## config.mk

```make
export PLATFORM = asap7
export DESIGN_NAME = ram_loader_arbiter_flat
export DESIGN_NICKNAME = d
export VERILOG_FILES = /design/src/rtl/ram_loader_arbiter_if.sv /design/src/rtl/ram_loader_arbiter.sv /design/src/flat_wrapper.sv
export SDC_FILE = /design/constraint.sdc
export NUM_CORES = 1
export LEC_CHECK = 0
export BUFFER_PORTS_ARGS = -buffer_cell BUFx4_ASAP7_75t_R
export CAP_MARGIN = 20
export CORE_MARGIN = 1.2
export CORE_UTILIZATION = 45
export CORNER = WC
export CTS_CLUSTER_DIAMETER = 5
export DETAILED_ROUTE_END_ITERATION = 8
export HOLD_SLACK_MARGIN = 12.0
export PLACE_DENSITY_LB_ADDON = 0.3
export SYNTH_ARGS = -nofsm -noshare
export SYNTH_HDL_FRONTEND = slang
export SYNTH_SLANG_ARGS = --single-unit
export TNS_END_PERCENT = 20
```

## constraint.sdc

```tcl
# times in ps, capacitances in fF
create_clock -name clk -period 600 [get_ports clk]
set_clock_uncertainty 15 [all_clocks]
set_input_delay 60 -clock clk [delete_from_list [all_inputs] [get_ports clk]]
set_output_delay 60 -clock clk [all_outputs]
set_load 10 [all_outputs]
```

## src/rtl/ram_loader_arbiter_if.sv

```systemverilog
// Byte-stream handshake between the program loader (master) and the RAM arbiter (slave).
interface ram_loader_arbiter_if #(
    parameter int DW = 8
);
    logic          ld_valid;
    logic [DW-1:0] ld_data;
    logic          ld_last;
    logic          ld_ready;

    modport master (output ld_valid, ld_data, ld_last, input ld_ready);
    modport slave  (input ld_valid, ld_data, ld_last, output ld_ready);
endinterface

```

## src/rtl/ram_loader_arbiter.sv

```systemverilog
// Owns the single program-RAM port: passes CPU traffic through when idle, otherwise halts
// the CPU and streams loader bytes into RAM from address 0 upward.
module ram_loader_arbiter #(
    parameter int DW          = 8,
    parameter int AW          = 4,
    parameter int DEPTH       = 16,
    parameter int HALT_CYCLES = 2
) (
    input  logic                   clk,
    input  logic                   rst,
    input  logic                   load_start_i,
    ram_loader_arbiter_if.slave    ld,
    input  logic [AW-1:0]          cpu_addr_i,
    input  logic [DW-1:0]          cpu_data_i,
    input  logic                   cpu_rw_i,
    input  logic                   cpu_ro_i,
    output logic                   cpu_halt_o,
    output logic [AW-1:0]          ram_addr_o,
    output logic [DW-1:0]          ram_data_in_o,
    output logic                   ram_rw_o,
    output logic                   ram_ro_o,
    output logic                   load_done_o,
    output logic [AW:0]            load_count_o
);

    localparam int HCW = (HALT_CYCLES > 1) ? $clog2(HALT_CYCLES) : 1;

    typedef enum logic [2:0] {
        IDLE,
        HALT,
        LOAD,
        FLUSH,
        DONE
    } state_e;

    state_e         state_q, state_d;
    logic [HCW-1:0] halt_cnt_q, halt_cnt_d;
    logic [AW-1:0]  ptr_q, ptr_d;
    logic [AW:0]    count_q, count_d;
    logic [AW-1:0]  wr_addr_q, wr_addr_d;
    logic [DW-1:0]  wr_data_q, wr_data_d;
    logic           wr_en_q, wr_en_d;

    always_ff @(posedge clk) begin
        if (rst) begin
            state_q    <= IDLE;
            halt_cnt_q <= '0;
            ptr_q      <= '0;
            count_q    <= '0;
            wr_addr_q  <= '0;
            wr_data_q  <= '0;
            wr_en_q    <= 1'b0;
        end else begin
            state_q    <= state_d;
            halt_cnt_q <= halt_cnt_d;
            ptr_q      <= ptr_d;
            count_q    <= count_d;
            wr_addr_q  <= wr_addr_d;
            wr_data_q  <= wr_data_d;
            wr_en_q    <= wr_en_d;
        end
    end

    always_comb begin
        state_d    = state_q;
        halt_cnt_d = halt_cnt_q;
        ptr_d      = ptr_q;
        count_d    = count_q;
        wr_addr_d  = wr_addr_q;
        wr_data_d  = wr_data_q;
        wr_en_d    = wr_en_q;
        case (state_q)
            IDLE: begin
                if (load_start_i) begin
                    state_d    = HALT;
                    halt_cnt_d = '0;
                    ptr_d      = '0;
                    count_d    = '0;
                    wr_en_d    = 1'b0;
                end
            end
            HALT: begin
                ptr_d = '0;
                if (halt_cnt_q == HCW'(HALT_CYCLES - 1)) begin
                    state_d = LOAD;
                end else begin
                    halt_cnt_d = halt_cnt_q + HCW'(1);
                end
            end
            LOAD: begin
                // The last RAM word ends the load even without ld_last, so ptr never wraps onto address 0.
                if (ld.ld_valid) begin
                    wr_addr_d = ptr_q;
                    wr_data_d = ld.ld_data;
                    wr_en_d   = 1'b1;
                    ptr_d     = ptr_q + AW'(1);
                    count_d   = count_q + (AW+1)'(1);
                    if (ld.ld_last || (ptr_q == AW'(DEPTH - 1))) begin
                        state_d = FLUSH;
                    end
                end else begin
                    wr_en_d = 1'b0;
                end
            end
            FLUSH: begin
                wr_en_d = 1'b0;
                state_d = DONE;
            end
            DONE: begin
                state_d = IDLE;
            end
            default: begin
                state_d = IDLE;
            end
        endcase
    end

    always_comb begin
        ld.ld_ready  = (state_q == LOAD) && !rst;
        load_done_o  = (state_q == DONE) && !rst;
        cpu_halt_o   = (state_q != IDLE);
        load_count_o = count_q;
        if (state_q == IDLE) begin
            ram_addr_o    = cpu_addr_i;
            ram_data_in_o = cpu_data_i;
            ram_rw_o      = cpu_rw_i;
            ram_ro_o      = cpu_ro_i;
        end else begin
            ram_addr_o    = wr_addr_q;
            ram_data_in_o = wr_data_q;
            ram_rw_o      = ~wr_en_q;
            ram_ro_o      = 1'b0;
        end
        // The RAM writes on any edge with RW low, so reset must pull it high without waiting for the registers.
        if (rst) begin
            ram_rw_o = 1'b1;
            ram_ro_o = 1'b0;
        end
    end

endmodule

```

## src/flat_wrapper.sv

```systemverilog
// flat-port wrapper written by rule: the top's interface ports become plain ports
module ram_loader_arbiter_flat 
#(
    parameter int DW          = 8,
    parameter int AW          = 4,
    parameter int DEPTH       = 16,
    parameter int HALT_CYCLES = 2
)
  (clk, rst, load_start_i, cpu_addr_i, cpu_data_i, cpu_rw_i, cpu_ro_i, cpu_halt_o, ram_addr_o, ram_data_in_o, ram_rw_o, ram_ro_o, load_done_o, load_count_o, ld_ld_valid, ld_ld_data, ld_ld_last, ld_ld_ready);
  ram_loader_arbiter_if #(.DW(DW)) ld_i ();
  input  logic clk;
  input  logic rst;
  input  logic load_start_i;
  input  logic [AW-1:0] cpu_addr_i;
  input  logic [DW-1:0] cpu_data_i;
  input  logic cpu_rw_i;
  input  logic cpu_ro_i;
  output logic cpu_halt_o;
  output logic [AW-1:0] ram_addr_o;
  output logic [DW-1:0] ram_data_in_o;
  output logic ram_rw_o;
  output logic ram_ro_o;
  output logic load_done_o;
  output logic [AW:0] load_count_o;
  input wire logic [$bits(ld_i.ld_valid)-1:0] ld_ld_valid;
  input wire logic [$bits(ld_i.ld_data)-1:0] ld_ld_data;
  input wire logic [$bits(ld_i.ld_last)-1:0] ld_ld_last;
  output wire logic [$bits(ld_i.ld_ready)-1:0] ld_ld_ready;
  assign ld_i.ld_valid = ld_ld_valid;
  assign ld_i.ld_data = ld_ld_data;
  assign ld_i.ld_last = ld_ld_last;
  assign ld_ld_ready = ld_i.ld_ready;
  ram_loader_arbiter #(.DW(DW), .AW(AW), .DEPTH(DEPTH), .HALT_CYCLES(HALT_CYCLES)) u_core (.clk(clk), .rst(rst), .load_start_i(load_start_i), .ld(ld_i), .cpu_addr_i(cpu_addr_i), .cpu_data_i(cpu_data_i), .cpu_rw_i(cpu_rw_i), .cpu_ro_i(cpu_ro_i), .cpu_halt_o(cpu_halt_o), .ram_addr_o(ram_addr_o), .ram_data_in_o(ram_data_in_o), .ram_rw_o(ram_rw_o), .ram_ro_o(ram_ro_o), .load_done_o(load_done_o), .load_count_o(load_count_o));
endmodule
```

## asap7_excerpts/config.mk

```make
# Some lines of asap7/config.mk
# The design's config.mk overrides what is set with ?=.
export DONT_USE_CELLS          = *x1p*_ASAP7* *xp*_ASAP7*
export DONT_USE_CELLS          += SDF* ICG*
export IO_PLACER_H             ?= M4
export IO_PLACER_V             ?= M5
export PLACE_DENSITY ?= 0.60
export MIN_ROUTING_LAYER       ?= M2
export MIN_CLK_ROUTING_LAYER   ?= M4
export MAX_ROUTING_LAYER       ?= M7
```

## asap7_excerpts/tech.lef

```lef
# Some lines of asap7/lef/asap7_tech_1x_201209.lef
LAYER M1
  TYPE ROUTING ;
  DIRECTION VERTICAL ;
  PITCH 0.036 ;
  WIDTH 0.018 ;
END M1
LAYER M2
  TYPE ROUTING ;
  DIRECTION HORIZONTAL ;
  WIDTH 0.018 ;
  PITCH 0.045 0.036 ;
END M2
LAYER M3
  TYPE ROUTING ;
  DIRECTION VERTICAL ;
  PITCH 0.036 ;
  WIDTH 0.018 ;
END M3
LAYER M4
  TYPE ROUTING ;
  DIRECTION HORIZONTAL ;
  PITCH 0.048 ;
  WIDTH 0.024 ;
END M4
LAYER M5
  TYPE ROUTING ;
  DIRECTION VERTICAL ;
  PITCH 0.048 ;
  WIDTH 0.024 ;
END M5
LAYER M6
  TYPE ROUTING ;
  DIRECTION HORIZONTAL ;
  PITCH 0.064 ;
  WIDTH 0.032 ;
END M6
LAYER M7
  TYPE ROUTING ;
  DIRECTION VERTICAL ;
  PITCH 0.064 ;
  WIDTH 0.032 ;
  TYPE ROUTING ;
  DIRECTION VERTICAL ;
END M7
# Some lines of asap7/lef/asap7sc7p5t_28_R_1x_220121a.lef
SITE asap7sc7p5t
  CLASS CORE ;
  SIZE 0.054 BY 0.270 ;
END asap7sc7p5t
```

## asap7_excerpts/setRC.tcl

```tcl
# Some lines of asap7/setRC.tcl
# kohm/um and fF/um, for estimates until the routed wires are extracted.
set_layer_rc -layer M2 -resistance 4.62311E-02 -capacitance 1.84542E-01
set_layer_rc -layer M3 -resistance 3.63251E-02 -capacitance 1.53955E-01
set_layer_rc -layer M4 -resistance 2.03083E-02 -capacitance 1.89434E-01
set_layer_rc -layer M5 -resistance 1.93005E-02 -capacitance 1.71593E-01
set_layer_rc -layer M6 -resistance 1.18619E-02 -capacitance 1.76146E-01
set_layer_rc -layer M7 -resistance 1.25311E-02 -capacitance 1.47030E-01
set_wire_rc -signal -resistance 3.23151E-02 -capacitance 1.73323E-01
set_wire_rc -clock -resistance 5.13971E-02 -capacitance 1.44549E-01
```

## asap7_excerpts/cells.lib

```liberty
/* Excerpt of the cell library that the flow read, with its values unchanged. It holds, for a
   selection of cell families, the type with the most total area after synthesis of run 1. Some
   cells of the worst setup path after layout of run 1 are included. Some of that path's arcs have
   their delay table, with only the index points near the path's slews and loads. Of an arc's
   conditions, only those that set its delay on the path are kept. The other tables are samples, cut
   to their first index points. All files have the units and conditions of the first. Everything
   else is left out. */
/* asap7/lib/NLDM/asap7sc7p5t_AO_RVT_SS_nldm_211120.lib.gz */
library (asap7sc7p5t_AO_RVT_SS_nldm_211120) {
  delay_model : table_lookup;
  capacitive_load_unit (1,ff);
  leakage_power_unit : "1pW";
  time_unit : "1ps";
  voltage_unit : "1V";
  nom_temperature : 100;
  nom_voltage : 0.63;
  operating_conditions (PVT_0P63V_100C) {
    process : 1;
    temperature : 100;
    voltage : 0.63;
  }
  lu_table_template (delay_template_7x7_x1) {
    variable_1 : input_net_transition;
    variable_2 : total_output_net_capacitance;
  }
  cell (AO21x1_ASAP7_75t_R) {
    area : 0.08748;
    leakage_power () {
      value : 1595.57;
    }
    pin (Y) {
      direction : output;
      function : "(A1 * A2) + (B)";
      timing () {
        related_pin : "B";
        timing_sense : positive_unate;
        timing_type : combinational;
        when : "(!A1 * A2)";
        cell_fall (delay_template_7x7_x1) {
          index_1 ("20, 40");
          index_2 ("0.72, 1.44");
          values ( \
            "34.9007, 39.5338", \
            "39.6074, 44.2429" \
          );
        }
      }
    }
    pin (A1) {
      direction : input;
      capacitance : 0.514506;
      rise_capacitance : 0.514506;
      fall_capacitance : 0.50706;
    }
    pin (A2) {
      direction : input;
      capacitance : 0.528252;
      rise_capacitance : 0.528014;
      fall_capacitance : 0.528252;
    }
    pin (B) {
      direction : input;
      capacitance : 0.529141;
      rise_capacitance : 0.525341;
      fall_capacitance : 0.529141;
    }
  }
}
/* asap7/lib/NLDM/asap7sc7p5t_INVBUF_RVT_SS_nldm_220122.lib.gz */
library (asap7sc7p5t_INVBUF_RVT_SS_nldm_211120) {
  lu_table_template (delay_template_7x7_x1) {
    variable_1 : input_net_transition;
    variable_2 : total_output_net_capacitance;
  }
  cell (BUFx2_ASAP7_75t_R) {
    area : 0.0729;
    pin (Y) {
      direction : output;
      function : "A";
      timing () {
        related_pin : "A";
        timing_sense : positive_unate;
        timing_type : combinational;
        cell_rise (delay_template_7x7_x1) {
          index_1 ("40, 80");
          index_2 ("11.52, 23.04");
          values ( \
            "70.2806, 107.291", \
            "80.8792, 117.768" \
          );
        }
      }
    }
    pin (A) {
      direction : input;
      capacitance : 0.5065;
      rise_capacitance : 0.5065;
      fall_capacitance : 0.506375;
    }
  }
  cell (BUFx4_ASAP7_75t_R) {
    area : 0.10206;
    pin (Y) {
      direction : output;
      function : "A";
      timing () {
        related_pin : "A";
        timing_sense : positive_unate;
        timing_type : combinational;
        cell_fall (delay_template_7x7_x1) {
          index_1 ("10, 20");
          index_2 ("5.76, 11.52");
          values ( \
            "46.899, 55.8737", \
            "50.4083, 59.4001" \
          );
        }
      }
    }
    pin (A) {
      direction : input;
      capacitance : 0.511385;
      rise_capacitance : 0.511385;
      fall_capacitance : 0.510635;
    }
  }
}
/* asap7/lib/NLDM/asap7sc7p5t_OA_RVT_SS_nldm_211120.lib.gz */
library (asap7sc7p5t_OA_RVT_SS_nldm_211120) {
  power_lut_template (power_template_7x7_x1) {
    variable_1 : input_transition_time;
    variable_2 : total_output_net_capacitance;
  }
  cell (OA211x2_ASAP7_75t_R) {
    area : 0.11664;
    leakage_power () {
      value : 2244.72;
    }
    pin (Y) {
      direction : output;
      function : "(A1 * B * C) + (A2 * B * C)";
      internal_power () {
        related_pin : "C";
        when : "(!A1 * A2 * B)";
        rise_power (power_template_7x7_x1) {
          index_1 ("5, 10, 20");
          index_2 ("1.44, 2.88");
          values ( \
            "0.144204, 0.147983", \
            "0.143526, 0.147316", \
            "0.142332, 0.146423" \
          );
        }
      }
    }
    pin (A1) {
      direction : input;
      capacitance : 0.452518;
      rise_capacitance : 0.450054;
      fall_capacitance : 0.452518;
    }
    pin (A2) {
      direction : input;
      capacitance : 0.481403;
      rise_capacitance : 0.481403;
      fall_capacitance : 0.480953;
    }
    pin (B) {
      direction : input;
      capacitance : 0.364942;
      rise_capacitance : 0.364942;
      fall_capacitance : 0.359935;
    }
    pin (C) {
      direction : input;
      capacitance : 0.375156;
      rise_capacitance : 0.375156;
      fall_capacitance : 0.368269;
    }
  }
}
/* asap7/lib/NLDM/asap7sc7p5t_SEQ_RVT_SS_nldm_220123.lib */
library (asap7sc7p5t_SEQ_RVT_SS_nldm_220123) {
  lu_table_template (delay_template_7x7) {
    variable_1 : input_net_transition;
    variable_2 : total_output_net_capacitance;
  }
  power_lut_template (passive_power_template_7x1) {
    variable_1 : input_transition_time;
  }
  cell (DFFHQNx1_ASAP7_75t_R) {
    area : 0.2916;
    leakage_power () {
      value : 3148.24;
    }
    pin (QN) {
      direction : output;
      function : "IQN";
      timing () {
        related_pin : "CLK";
        timing_sense : non_unate;
        timing_type : rising_edge;
        cell_rise (delay_template_7x7) {
          index_1 ("20, 40, 80, 160");
          index_2 ("1.44, 2.88");
          values ( \
            "82.0118, 94.5251", \
            "88.81, 101.323", \
            "99.1698, 111.686", \
            "113.873, 126.389" \
          );
        }
      }
    }
    pin (CLK) {
      direction : input;
      capacitance : 0.446638;
      rise_capacitance : 0.446567;
      fall_capacitance : 0.446638;
      internal_power () {
        when : "(!D * !QN)";
        fall_power (passive_power_template_7x1) {
          index_1 ("5, 10, 20");
          values ( \
            "0.451302, 0.449199, 0.445102" \
          );
        }
      }
    }
    pin (D) {
      direction : input;
      capacitance : 0.524726;
      rise_capacitance : 0.524726;
      fall_capacitance : 0.518657;
    }
    ff (IQN,IQNN) {
      clocked_on : "CLK";
      next_state : "!D";
    }
  }
}
/* asap7/lib/NLDM/asap7sc7p5t_SIMPLE_RVT_SS_nldm_211120.lib.gz */
library (asap7sc7p5t_SIMPLE_RVT_SS_nldm_211120) {
  lu_table_template (delay_template_7x7_x1) {
    variable_1 : input_net_transition;
    variable_2 : total_output_net_capacitance;
  }
  cell (AND3x1_ASAP7_75t_R) {
    area : 0.08748;
    pin (Y) {
      direction : output;
      function : "(A * B * C)";
      timing () {
        related_pin : "B";
        timing_sense : positive_unate;
        timing_type : combinational;
        cell_rise (delay_template_7x7_x1) {
          index_1 ("40, 80");
          index_2 ("1.44, 2.88, 5.76, 11.52");
          values ( \
            "47.922, 58.1606, 77.1528, 114.174", \
            "55.8127, 66.2877, 85.4191, 122.484" \
          );
        }
      }
    }
    pin (A) {
      direction : input;
      capacitance : 0.548668;
      rise_capacitance : 0.547046;
      fall_capacitance : 0.548668;
    }
    pin (B) {
      direction : input;
      capacitance : 0.511133;
      rise_capacitance : 0.511133;
      fall_capacitance : 0.501984;
    }
    pin (C) {
      direction : input;
      capacitance : 0.510343;
      rise_capacitance : 0.510343;
      fall_capacitance : 0.499426;
    }
  }
  cell (NAND2x1_ASAP7_75t_R) {
    area : 0.08748;
    leakage_power () {
      value : 1019.9;
    }
    pin (Y) {
      direction : output;
      function : "(!A) + (!B)";
    }
    pin (A) {
      direction : input;
      capacitance : 0.924899;
      rise_capacitance : 0.924899;
      fall_capacitance : 0.89242;
    }
    pin (B) {
      direction : input;
      capacitance : 0.924444;
      rise_capacitance : 0.924352;
      fall_capacitance : 0.924444;
    }
  }
  cell (NOR2x1_ASAP7_75t_R) {
    area : 0.08748;
    leakage_power () {
      value : 1352.53;
    }
    pin (Y) {
      direction : output;
      function : "(!A * !B)";
      timing () {
        related_pin : "B";
        timing_sense : negative_unate;
        timing_type : combinational;
        cell_fall (delay_template_7x7_x1) {
          index_1 ("40, 80, 160, 320");
          index_2 ("0.72, 1.44, 2.88");
          values ( \
            "20.5977, 25.8017, 33.9297", \
            "27.8939, 35.2207, 46.3748", \
            "38.4387, 48.4326, 64.1508", \
            "53.7454, 67.3051, 89.0294" \
          );
        }
      }
    }
    pin (A) {
      direction : input;
      capacitance : 0.940205;
      rise_capacitance : 0.913092;
      fall_capacitance : 0.940205;
    }
    pin (B) {
      direction : input;
      capacitance : 0.955654;
      rise_capacitance : 0.955654;
      fall_capacitance : 0.953931;
    }
  }
}
```

[Use of the excerpt's cells after synthesis of run 1]
Instances and area
  DFFHQNx1: number 26, total area 7.582 um^2
  OA211x2: number 17, total area 1.983 um^2
  AO21x1: number 18, total area 1.575 um^2
  NOR2x1: number 15, total area 1.312 um^2
  NAND2x1: number 14, total area 1.225 um^2
  BUFx2: number 10, total area 0.729 um^2
  AND3x1: number 5, total area 0.437 um^2
  other types (19): number 82, total area 7.829 um^2
  all cells: number 187, total area 22.672 um^2

[Cell delays on the worst setup path of the routed design of run 1]
Loads are pin plus wire capacitance. Wire resistance can move a delay away from a plain table lookup.
Launch
  kind: register to output
  launch clock arrival: 76.0 ps
Arc by arc
  DFFHQNx1: arc CLK->QN, edge in and out rise->rise, input wire delay 0.0 ps, slew at the input 69.9 ps, fanout 2, load capacitance 1.55 fF, arc delay 97.5 ps
  AND3x1: arc B->Y, edge in and out rise->rise, input wire delay 0.1 ps, slew at the input 40.4 ps, fanout 5, load capacitance 2.91 fF, arc delay 58.4 ps
  BUFx2: arc A->Y, edge in and out rise->rise, input wire delay 0.3 ps, slew at the input 50.9 ps, fanout 22, load capacitance 19.11 fF, arc delay 94.7 ps
  NOR2x1: arc B->Y, edge in and out rise->fall, input wire delay 6.7 ps, slew at the input 151.5 ps, fanout 1, load capacitance 0.59 fF, arc delay 35.6 ps
  AO21x1: arc B->Y, edge in and out fall->fall, input wire delay 0.0 ps, slew at the input 36.2 ps, fanout 1, load capacitance 0.70 fF, arc delay 38.6 ps
  BUFx4: arc A->Y, edge in and out fall->fall, input wire delay 0.1 ps, slew at the input 17.8 ps, fanout 1, load capacitance 10.26 fF, arc delay 56.0 ps
At the end point
  arrival: 465.1 ps
  required time: 525.0 ps
  path slack: 59.9 ps

==> summary.md, run 1 <==
| Metric | Value |
|---|---|
| Synthesized area per cell | `0.121 sq um` |
| Clock-pin slew on the worst setup and hold paths | `70 ps` |
| Hpwl dp | `349 um` |
| Worst Max-Slew Pin Slew | `169 ps` |
| Total power | `0.000207 W` |
| Maximum clock path buffer count | `2` |
| Sequential share of the synthesized area | `33.4%` |
| Critical R2R Launch | `u_core.state_q[2]$_SDFFE_PP0P_` |
| Final setup TNS | `0 ps` |
| Synth cell types | `26` |
| WHS Path Cells | `2` |
| Commonest non-fill, non-tap cells in the layout | `48 x BUFx4, 26 x DFFHQNx1, 18 x INVx1, 18 x AO21x1` |
| Die area | `90.2 sq um` |
| Largest net degree at the start of global routing | `27` |
| Port Buffers | `48` |
| Total wire length | `457 um` |
| 1st-iter DRT viols | `60` |
| Row cnt | `25` |
| Leak | `363 nW` |
| RePlAce Congestion | `0.506` |
| Post-Syn Area | `22.7 sq um` |
| Die width | `9.50 um` |
| Multi-input gate area | `11.4 sq um` |
| Postcts setup bufs | `0` |
| RSZ-0062 raised after global routing | `false` |
| Sequential cell area | `7.58 sq um` |
| # setup viols final | `0` |
| Synthesized instance count | `187` |
| Setup crit start | `u_core.state_q[2]$_SDFFE_PP0P_` |
| Most common cell after layout, fill and taps aside | `BUFx4` |
| Worst hold slack | `18.3 ps` |
| Crit end category | `output port` |
| Synth warnings | `1` |
| CTS tree | `built` |
| Core area | `47.4 sq um` |
| Filler cell count | `242` |
| Slew Limit Headroom | `47.2%` |
| Area grow syn2layout | `21.1%` |
| R2R cell count | `5` |
| GRT Total Usage | `6.31%` |
| Max Slew Vio Count | `0` |
| Worst Path Max Fanout | `22` |
| Nets@finish | `251` |
| DRC Markers | `0` |
| Final ANT Viol Nets | `0` |
| Max IR drop VDD | `1.48 mV` |
| Asr flop ratio synth | `0%` |
| Initial Utilization | `47.8%` |
| Worst EP required | `525 ps` |
| CTS buffer count | `3` |
| Seq cells post-synth | `26` |
| Worst Hold Class | `in2reg` |
| Setup crit start kind | `flop` |
| Worst skew pair latency | `76 ps` |
| Max-cap violations | `0` |
| Vias per cell | `6.23` |
| Root Buffer | `BUFx2` |
| Status | `completed` |
| Final Hold Vio Count | `0` |
| P per Cell Area | `7550 nW/um^2` |
| Main flop type after synthesis | `DFFHQNx1` |
| Sink Count | `26` |
| Vias | `1701` |
| Worst Setup Path Type | `reg2out` |
| GRT overflow | `0` |
| First-pass GRT wire length | `731 um` |
| Top-Level Pins | `49` |
| Routed WL per cell | `1.67 um` |
| Critical R2R Capture | `u_core.load_count_o[4]$_SDFFE_PP0P_` |
| Fin crit share | `90.0%` |
| H-tree levels | `1` |
| Die Height | `9.50 um` |
| # diodes | `0` |
| Reg-to-reg slack, setup | `142 ps` |
| Layout cell share with drive strength beyond 1 | `47.1%` |
| Setup crit end | `ram_data_in_o[7]` |
| Syn_nets | `214` |
| Post-route minimum period | `540 ps` |
| DRT Pass-1 Iters | `3` |
| Arrival @ worst endpoint | `465 ps` |
| Vias in the first global route | `1698` |
| Fmax | `1.85 GHz` |
-- power by group --
group          total (W)  switching, W  leakage [nW]  internal (W)
combinational   0.000133     0.0000831           291     0.0000496
sequential     0.0000571    0.00000468          67.5     0.0000523
clock          0.0000171     0.0000124          3.89    0.00000469
total           0.000207      0.000100           363      0.000107
-- cell type report --
| type | instances | share of cell area [%] |
|---|---|---|
| clock inverter | 1 | 0.266 |
| clock buffer | 3 | 0.797 |
| timing repair buffer | 62 | 21.6 |
| sequential | 26 | 27.6 |
| multi-input combinational | 113 | 41.6 |
| tap | 50 | 5.31 |
| inverter | 18 | 2.87 |
-- synthesized netlist by cell type (all sizes together) (2+ instances only) --
cell type	n	area share (%)
AOI211	2	1.5
OR2	4	1.5
AND4	3	1.5
AO221	3	1.9
BUF	30	13
AOI21	3	1.5
AND3	5	1.9
AO21	18	6.9
AND5	4	2.1
OR4	5	2.4
OAI21	2	1.0
OR3	3	1.2
DFFHQN	26	33
INV	18	3.5
NAND2	14	5.4
NOR2	15	5.8
OA21	5	2.3
OA211	17	8.7
AND2	7	2.7
-- how the worst min path moves through the flow --
| stage | startpoint | end | slack [ps] |
|---|---|---|---|
| floorplan | load_start_i | u_core.halt_cnt_q$_SDFFE_PP0P_ | 68 |
| global placement | u_core.wr_addr_q[0]$_SDFFE_PP0P_ | u_core.wr_addr_q[0]$_SDFFE_PP0P_ | 76 |
| detailed placement | u_core.wr_addr_q[0]$_SDFFE_PP0P_ | u_core.wr_addr_q[0]$_SDFFE_PP0P_ | 77 |
| CTS | rst | u_core.wr_en_q$_SDFFE_PP0P_ | 16 |
| global route | ld_ld_data[2] | u_core.wr_data_q[2]$_SDFFE_PP0P_ | 13 |
| finish | ld_ld_data[2] | u_core.wr_data_q[2]$_SDFFE_PP0P_ | 18 |
-- cells by family after synthesis --
| group | count (synthesis) | share of synthesized area [%] |
|---|---|---|
| and+or+nand+nor | 60 | 24.5 |
| DFF | 26 | 33.4 |
| xor gates and xnor gates | 1 | 0.707 |
| buffers and inverters | 48 | 16.2 |
| AOI/OAI and AO/OA | 52 | 25.1 |
-- timing repair --
action | 4_1_cts | 5_1_grt
endpoints found under the hold margin | 4 | 7
hold buffers | 2 | 7
gates resized for setup | 0 | 0
-- critical path, cell delays in order (launching register included) --
cell and delay (ps):
DFFHQNx1 98, AND3x1 58, BUFx2 95, NOR2x1 36, AO21x1 39, BUFx4 56
-- sequential cells by signal, indices dropped and copies added (netlist names) --
name / flops
u_core.state_q: 3
u_core.ptr_q: 4
u_core.wr_en_q: 1
u_core.wr_addr_q: 4
u_core.load_count_o: 5
u_core.wr_data_q: 8
u_core.halt_cnt_q: 1
-- per-stage QoR --
stage / setup slack (ps) / cells / cell area, sq um / utilization [%]
3_5_place_dp: 153 / 260 / 26.5 / 55.9
6_report: 59.9 / 273 / 27.5 / 57.9
3_3_place_gp: 154 / 260 / 26.5 / 55.9
2_1_floorplan: 143 / 187 / 22.7 / -
4_1_cts: 60.3 / 266 / 26.9 / 56.9
5_1_grt: 39.5 / 273 / 27.5 / 57.9
-- per-layer routing --
metal | GRT usage [%] | wire length (um) | share of wire [%]
M6 | 0 | 0 | 0
M7 | 0 | 0 | 0
M3 | 12.8 | 229 | 50
M5 | 3.56 | 37 | 8.1
M4 | 2.19 | 35 | 7.7
M2 | 12.2 | 154 | 34
Note: power is estimated with default switching activity, not from simulation.
==> run 2, diff against run 1 <==
--- a/config.mk
+++ b/config.mk
@@ -7,6 +7,7 @@
 export LEC_CHECK = 0
 export BUFFER_PORTS_ARGS = -buffer_cell BUFx4_ASAP7_75t_R
 export CAP_MARGIN = 20
+export CORE_ASPECT_RATIO = 0.7
 export CORE_MARGIN = 1.2
 export CORE_UTILIZATION = 45
 export CORNER = WC
==> run 2 against run 1 <==
  * Utilization fell by 1.4 points
  * Final area fell by 1.6%
  * Sequential share of layout area rose by 0.45 points
  * Power fell by 0.47%
  * Via count fell by 1.9%
  * Largest power group unchanged
  * Routed wire length fell by 5.7%
  * First-iteration DRC count fell by 25%
  * Critical path type unchanged
  * Non-clock buffer count fell by 3
  * Highest routed layer unchanged
  * Flip-flop and latch count did not move
  * Count of clock-buffer cells in the layout did not move
==> summary.md, run 2 (synthesis gave the netlist of run 1 again) <==
| Metric | Value |
|---|---|
| Root Buffer | `BUFx2` |
| # diodes | `0 (unchanged)` |
| Power share of the combinational group | `64.0% (-0.2 points)` |
| Die Height | `8.34 um (-12%)` |
| Die area | `90.7 sq um (+0.59%)` |
| Max IR drop VDD | `2.89 mV (+96%)` |
| Commonest non-fill, non-tap cells in the layout | `48 x BUFx4, 26 x DFFHQNx1, 18 x INVx1, 18 x AO21x1, 17 x OA211x2` |
| CTS buffer count | `3 (unchanged)` |
| Total wire length | `431 um (-5.7%)` |
| GRT Total Usage | `5.73% (-0.58 points)` |
| Clock-pin slew on the worst setup and hold paths | `73 ps (+3 ps)` |
| Layout cell share with drive strength beyond 1 | `46.4% (-0.72 points)` |
| Port Buffers | `48 (unchanged)` |
| Leak | `359 nW (-0.88%)` |
| Largest net degree at the start of global routing | `27 (unchanged)` |
| Row cnt | `21 (-16%)` |
| Critical R2R Capture | `u_core.load_count_o[4]$_SDFFE_PP0P_` |
| Sequential cell area | `7.58 sq um (unchanged)` |
| Hpwl dp | `337 um (-3.5%)` |
| Worst Hold Path EP | `u_core.wr_en_q$_SDFFE_PP0P_` |
| Switch Pwr | `0.0000993 W (-0.82%)` |
| Worst Max-Slew Pin Slew | `170 ps (+0.548 ps)` |
| Top-Level Pins | `49 (unchanged)` |
| Sink Count | `26 (unchanged)` |
| Sequential share of power | `27.6% (about the same)` |
| Routed WL per cell | `1.65 um (-1.7%)` |
| Die width | `10.9 um (+15%)` |
| 1st-iter DRT viols | `45 (-25%)` |
| Final core utilization | `56.6% (-1.4 points)` |
| Initial Utilization | `47.5% (-0.38 points)` |
| Arrival @ worst endpoint | `466 ps (about the same)` |
| Sw Ratio | `48.2% (-0.17 points)` |
| Vias in the first global route | `1478 (-13%)` |
| DRT Pass-1 Iters | `2 (-1)` |
| Worst Hold Class | `in2reg` |
| Worst skew pair latency | `78 ps (+2 ps)` |
| RePlAce Congestion | `0.494 (-2.4%)` |
| Final Hold Vio Count | `0 (unchanged)` |
| DRC Markers | `0 (unchanged)` |
| Min-Delay Startpoint | `rst` |
| Status | `completed` |
| H-tree levels | `1 (unchanged)` |
| Worst hold slack | `15.1 ps (-3.19 ps)` |
| Internal power | `0.000106 W (-0.15%)` |
| Worst EP required | `525 ps (about the same)` |
| Multi-input gate area | `11.4 sq um (unchanged)` |
| Fin crit share | `90.1% (+0.12 points)` |
| Worst Path Max Fanout | `16 (-27%)` |
| Flip-flop count of the largest register after layout | `8 (unchanged)` |
| Total power | `0.000206 W (-0.47%)` |
| GRT overflow | `0 (unchanged)` |
| Maximum clock path buffer count | `2 (unchanged)` |
| Worst Setup Path Type | `reg2out` |
| Filler cell count | `276 (+14%)` |
| Reg-to-reg slack, setup | `141 ps (about the same)` |
| Post-route minimum period | `541 ps (+0.748 ps)` |
| Post_cts resized | `0 (unchanged)` |
| Nets@finish | `248 (-1.2%)` |
| First-pass GRT wire length | `680 um (-7.0%)` |
| Critical R2R Launch | `u_core.state_q[2]$_SDFFE_PP0P_` |
| RSZ-0062 raised after global routing | `false` |
| Crit end category | `output port` |
| CTS tree | `built` |
| WHS Path Cells | `3 (+1)` |
| Most flops, register | `u_core.wr_data_q` |
| # setup viols final | `0 (unchanged)` |
| Vias per cell | `6.37 (+2.2%)` |
| Max-cap violations | `0 (unchanged)` |
| P per Cell Area | `7630 nW/um^2 (+1.1%)` |
| Max Slew Vio Count | `0 (unchanged)` |
| Vias | `1669 (-1.9%)` |
| Clock network power share | `8.3% (about the same)` |
| Fmax | `1.85 GHz (-0.14%)` |
| Setup crit start kind | `flop` |
| Final ANT Viol Nets | `0 (unchanged)` |
| Area grow syn2layout | `19.2%` |
| Final setup TNS | `0 ps (unchanged)` |
| Most common cell after layout, fill and taps aside | `BUFx4` |
| Setup crit start | `u_core.state_q[2]$_SDFFE_PP0P_` |
| Slew Limit Headroom | `47.0% (-0.17 points)` |
| Core area | `47.8 sq um (+0.80%)` |
| R2R cell count | `5 (unchanged)` |
run 2: cell types whose count changed in the layout (fill, tap and decap cells not counted):
| cell | change |
|---|---|
| BUFx2 | -4 |
| BUFx3 | +1 |
run 2: worst max-delay path, stage by stage (launching register included):
cell and delay [ps]:
DFFHQNx1 96, AND3x1 91, BUFx3 78, NOR2x1 26, AO21x1 35, BUFx4 55
run 2: power by group through the flow:
stage | logic [W] | registers, W | clock network (W)
after global placement | 0.000132 | 0.0000588 | 0
after detailed placement | 0.000132 | 0.0000589 | 0
after CTS | 0.000132 | 0.0000570 | 0.0000174
after global routing | 0.000137 | 0.0000574 | 0.0000184
final | 0.000132 | 0.0000569 | 0.0000172
after floorplan | 0.000116 | 0.0000589 | 0
run 2: area by class of cell:
| class | count | area share (%) |
|---|---|---|
| well taps | 42 | 4.53 |
| repair buffers | 59 | 21.2 |
| flip-flops and latches | 26 | 28.1 |
| inverters | 18 | 2.91 |
| clock inverters | 1 | 0.270 |
| clock buffers | 3 | 0.809 |
| multi-input cells | 113 | 42.3 |
run 2: what timing repair did:
action,4_1_cts,5_1_grt
hold buffers,2,4
hold endpoints to repair,4,4
setup buffers,0,0
run 2: through the flow:
step	instance area [sq um]	setup slack (ps)	instances
floorplan	22.7	143	187
global placement	26.3	151	252
detailed placement	26.3	151	252
CTS	26.7	57.9	258
global route	27.0	32.7	262
finish	27.0	59.2	262
run 2: worst max-delay path by stage:
stage                                          endpoint  slack, ps  cells after the start
finish                                 ram_data_in_o[4]         59                      5
floorplan                                 ram_addr_o[2]        143                      5
global placement    u_core.load_count_o[4]$_SDFFE_PP0P_        151                      5
detailed placement  u_core.load_count_o[4]$_SDFFE_PP0P_        151                      5
CTS                                    ram_data_in_o[4]         58                      5
global route                           ram_data_in_o[4]         33                      5
run 2: routing by layer:
metal | track usage [%] | part of all wire, % | routed length, um
M6 | 0 | 0 | 0
M5 | 3.05 | 8.6 | 37
M2 | 13.7 | 43 | 186
M4 | 2.20 | 8.1 | 35
M3 | 9.33 | 40 | 172
M7 | 0 | 0 | 0
==> run 3, diff against run 2 <==
--- a/config.mk
+++ b/config.mk
@@ -13,8 +13,10 @@
 export CORNER = WC
 export CTS_CLUSTER_DIAMETER = 5
 export DETAILED_ROUTE_END_ITERATION = 8
+export GPL_TIMING_DRIVEN = 1
 export HOLD_SLACK_MARGIN = 12.0
-export PLACE_DENSITY_LB_ADDON = 0.3
+export PLACE_DENSITY = 0.73
+export SLEW_MARGIN = 25
 export SYNTH_ARGS = -nofsm -noshare
 export SYNTH_HDL_FRONTEND = slang
 export SYNTH_SLANG_ARGS = --single-unit
==> run 3 against run 2 <==
  * Flip-flop and latch count did not move
  * Final area down 0.97%
  * Hold slack better by 3.3 ps
  * Routed wire length is 5.6% higher
  * Via count rose by 1.7%
  * Register-to-register slack improved by 8 ps
  * Maximum frequency is 0.85% lower
  * Non-clock buffer count decreased by 4
  * Utilization is 0.55 points lower
  * Setup slack worse by 4.6 ps
  * First-iteration DRC count decreased by 29%
  * Final cell count down 1.5%
  * Largest cell class unchanged
==> summary.md, run 3 (synthesis gave the netlist of run 1 again) <==
| Metric | Value |
|---|---|
| Fin crit share | `90.9% (+0.77 points)` |
| Core area | `47.8 sq um (unchanged)` |
| Top-Level Pins | `49 (unchanged)` |
| Die width | `10.9 um (unchanged)` |
| Vias | `1698 (+1.7%)` |
| Most flops, register | `u_core.wr_data_q` |
| Root Buffer | `BUFx2` |
| Hpwl dp | `360 um (+6.8%)` |
| H-tree levels | `1 (unchanged)` |
| Crit end category | `output port` |
| Row cnt | `21 (unchanged)` |
| Max Slew Vio Count | `0 (unchanged)` |
| Routed WL per cell | `1.76 um (+7.2%)` |
| CTS buffer count | `3 (unchanged)` |
| CTS tree | `built` |
| Non-filler instance count after layout | `258 (-1.5%)` |
| Power share of the combinational group | `63.7% (-0.3 points)` |
| Flip-flop count of the largest register after layout | `8 (unchanged)` |
| Final ANT Viol Nets | `0 (unchanged)` |
| Vias in the first global route | `1633 (+10%)` |
| # diodes | `0 (unchanged)` |
| Switch Pwr | `0.0000994 W (+0.11%)` |
| Worst skew pair latency | `75 ps (-4 ps)` |
| Status | `completed` |
| Maximum clock path buffer count | `2 (unchanged)` |
| RSZ-0062 raised after global routing | `false` |
| Post-place setup slack | `150 ps (-0.633 ps)` |
| Worst Path Max Fanout | `20 (+4)` |
| Nets@finish | `244 (-1.6%)` |
| Setup crit start kind | `flop` |
| Worst Max-Slew Pin Slew | `170 ps (+0.735 ps)` |
| First-pass GRT wire length | `739 um (+8.7%)` |
| Layout cell share with drive strength beyond 1 | `45.4% (-0.99 points)` |
| Worst-path cell chain | `AND3x1 > BUFx2 > NOR2x1 > AO21x1 > BUFx4` |
| Max IR drop VDD | `2.59 mV (-10%)` |
| Worst EP required | `525 ps (about the same)` |
| Clock network power share | `8.8% (+0.5 points)` |
| Port Buffers | `48 (unchanged)` |
| Sequential share of power | `27.5% (about the same)` |
| Worst Setup Path Type | `reg2out` |
| # setup viols final | `0 (unchanged)` |
| Max-cap violations | `0 (unchanged)` |
| Setup ws final | `54.6 ps (-4.64 ps)` |
| Filler cell count | `273 (-1.1%)` |
| GRT Total Usage | `6.16% (+0.43 points)` |
| Final setup TNS | `0 ps (unchanged)` |
| Crit path largest cell delay | `95 ps (about the same)` |
| Commonest non-fill, non-tap cells in the layout | `48 x BUFx4, 26 x DFFHQNx1, 18 x INVx1, 18 x AO21x1, 17 x OA211x2` |
| Largest net degree at the start of global routing | `27 (unchanged)` |
| DRT Pass-1 Iters | `4 (+2)` |
| Leak | `356 nW (-0.95%)` |
| 1st-iter DRT viols | `32 (-29%)` |
| Arrival @ worst endpoint | `470 ps (+5 ps)` |
| Sink Count | `26 (unchanged)` |
| Postcts setup bufs | `0 (unchanged)` |
| GRT overflow | `0 (unchanged)` |
| Slowest-stage cell, CP | `BUFx2` |
| Area grow syn2layout | `18.0%` |
| P per Cell Area | `7750 nW/um^2 (+1.5%)` |
| Final Hold Vio Count | `0 (unchanged)` |
| Post_cts resized | `0 (unchanged)` |
| Die Height | `8.34 um (unchanged)` |
| Slew Limit Headroom | `46.8% (-0.23 points)` |
| Post-route minimum period | `545 ps (+4.64 ps)` |
| Final core utilization | `56.0% (-0.55 points)` |
| Vias per cell | `6.58 (+3.3%)` |
| Internal power | `0.000108 W (+0.99%)` |
| Hold Buf Count CTS | `1 (-1)` |
| Clock-pin slew on the worst setup and hold paths | `66 ps (-7 ps)` |
| Largest delay contributor family on the critical path | `buffers and inverters` |
| RePlAce Congestion | `0.517 (+4.7%)` |
| Fmax | `1.83 GHz (-0.85%)` |
| Die area | `90.7 sq um (unchanged)` |
| DRC Markers | `0 (unchanged)` |
| Sw Ratio | `48.0% (-0.22 points)` |
| Most common cell after layout, fill and taps aside | `BUFx4` |
| Worst Hold Class | `in2reg` |
| Post-placement cell count | `252 (unchanged)` |
| Initial Utilization | `47.5% (unchanged)` |
| Reg-to-reg slack, setup | `148 ps (+8 ps)` |
| Total wire length | `455 um (+5.6%)` |
| CP Buf/Inv Count | `2 (unchanged)` |
-- run 3: cell types whose count changed in the layout (fill, tap and decap cells not counted), sizes merged --
cell	previous run	this run
BUF	62	59
INV	19	18
-- run 3: path summary, 6_finish.rpt --
| check | from | end | cells past startpoint |
|---|---|---|---|
| setup reg to reg | u_core.state_q[0]$_SDFFE_PP0P_ | u_core.load_count_o[4]$_SDFFE_PP0P_ | 5 |
| setup / recovery | u_core.state_q[1]$_SDFFE_PP0P_ | ram_addr_o[0] | 5 |
| hold reg to reg | u_core.wr_addr_q[0]$_SDFFE_PP0P_ | u_core.wr_addr_q[0]$_SDFFE_PP0P_ | 1 |
| hold / removal | ld_ld_data[0] | u_core.wr_data_q[0]$_SDFFE_PP0P_ | 2 |
-- run 3: per-layer routing --
metal  vias to the layer above  track usage (%)  routed length (um)
M1                         686                -                   -
M2                         876             13.3                 173
M3                         102             11.6                 201
M4                          34             2.68                  47
M5                           0             2.57                  33
M6                           0                0                   0
M7                           -                0                   0
-- run 3: power by group through the flow --
stage / Combinational [W] / Clock (W) / Sequential (W)
2_1_floorplan: 0.000116 / 0 / 0.0000589
3_3_place_gp: 0.000131 / 0 / 0.0000587
3_5_place_dp: 0.000132 / 0 / 0.0000589
4_1_cts: 0.000133 / 0.0000184 / 0.0000570
5_1_grt: 0.000138 / 0.0000196 / 0.0000576
6_report: 0.000132 / 0.0000182 / 0.0000570
-- run 3: area by class of cell --
cell class                      instances  area, sq um  share of cell area [%]
Multi-Input combinational cell        113         11.4                    42.7
Sequential cell                        26         7.58                    28.3
Timing Repair Buffer                   55         5.41                    20.2
Tap cell                               42         1.22                    4.58
Inverter                               18        0.787                    2.94
Clock buffer                            4        0.335                    1.25
-- run 3: stage by stage --
step	total power, W	cell area [sq um]	hold WS [ps]
after floorplan	0.000175	22.7	67.8
after global placement	0.000190	26.3	75.6
after detailed placement	0.000191	26.3	74.4
after CTS	0.000208	26.7	12.4
after global routing	0.000215	26.8	12.3
final	0.000207	26.8	18.5
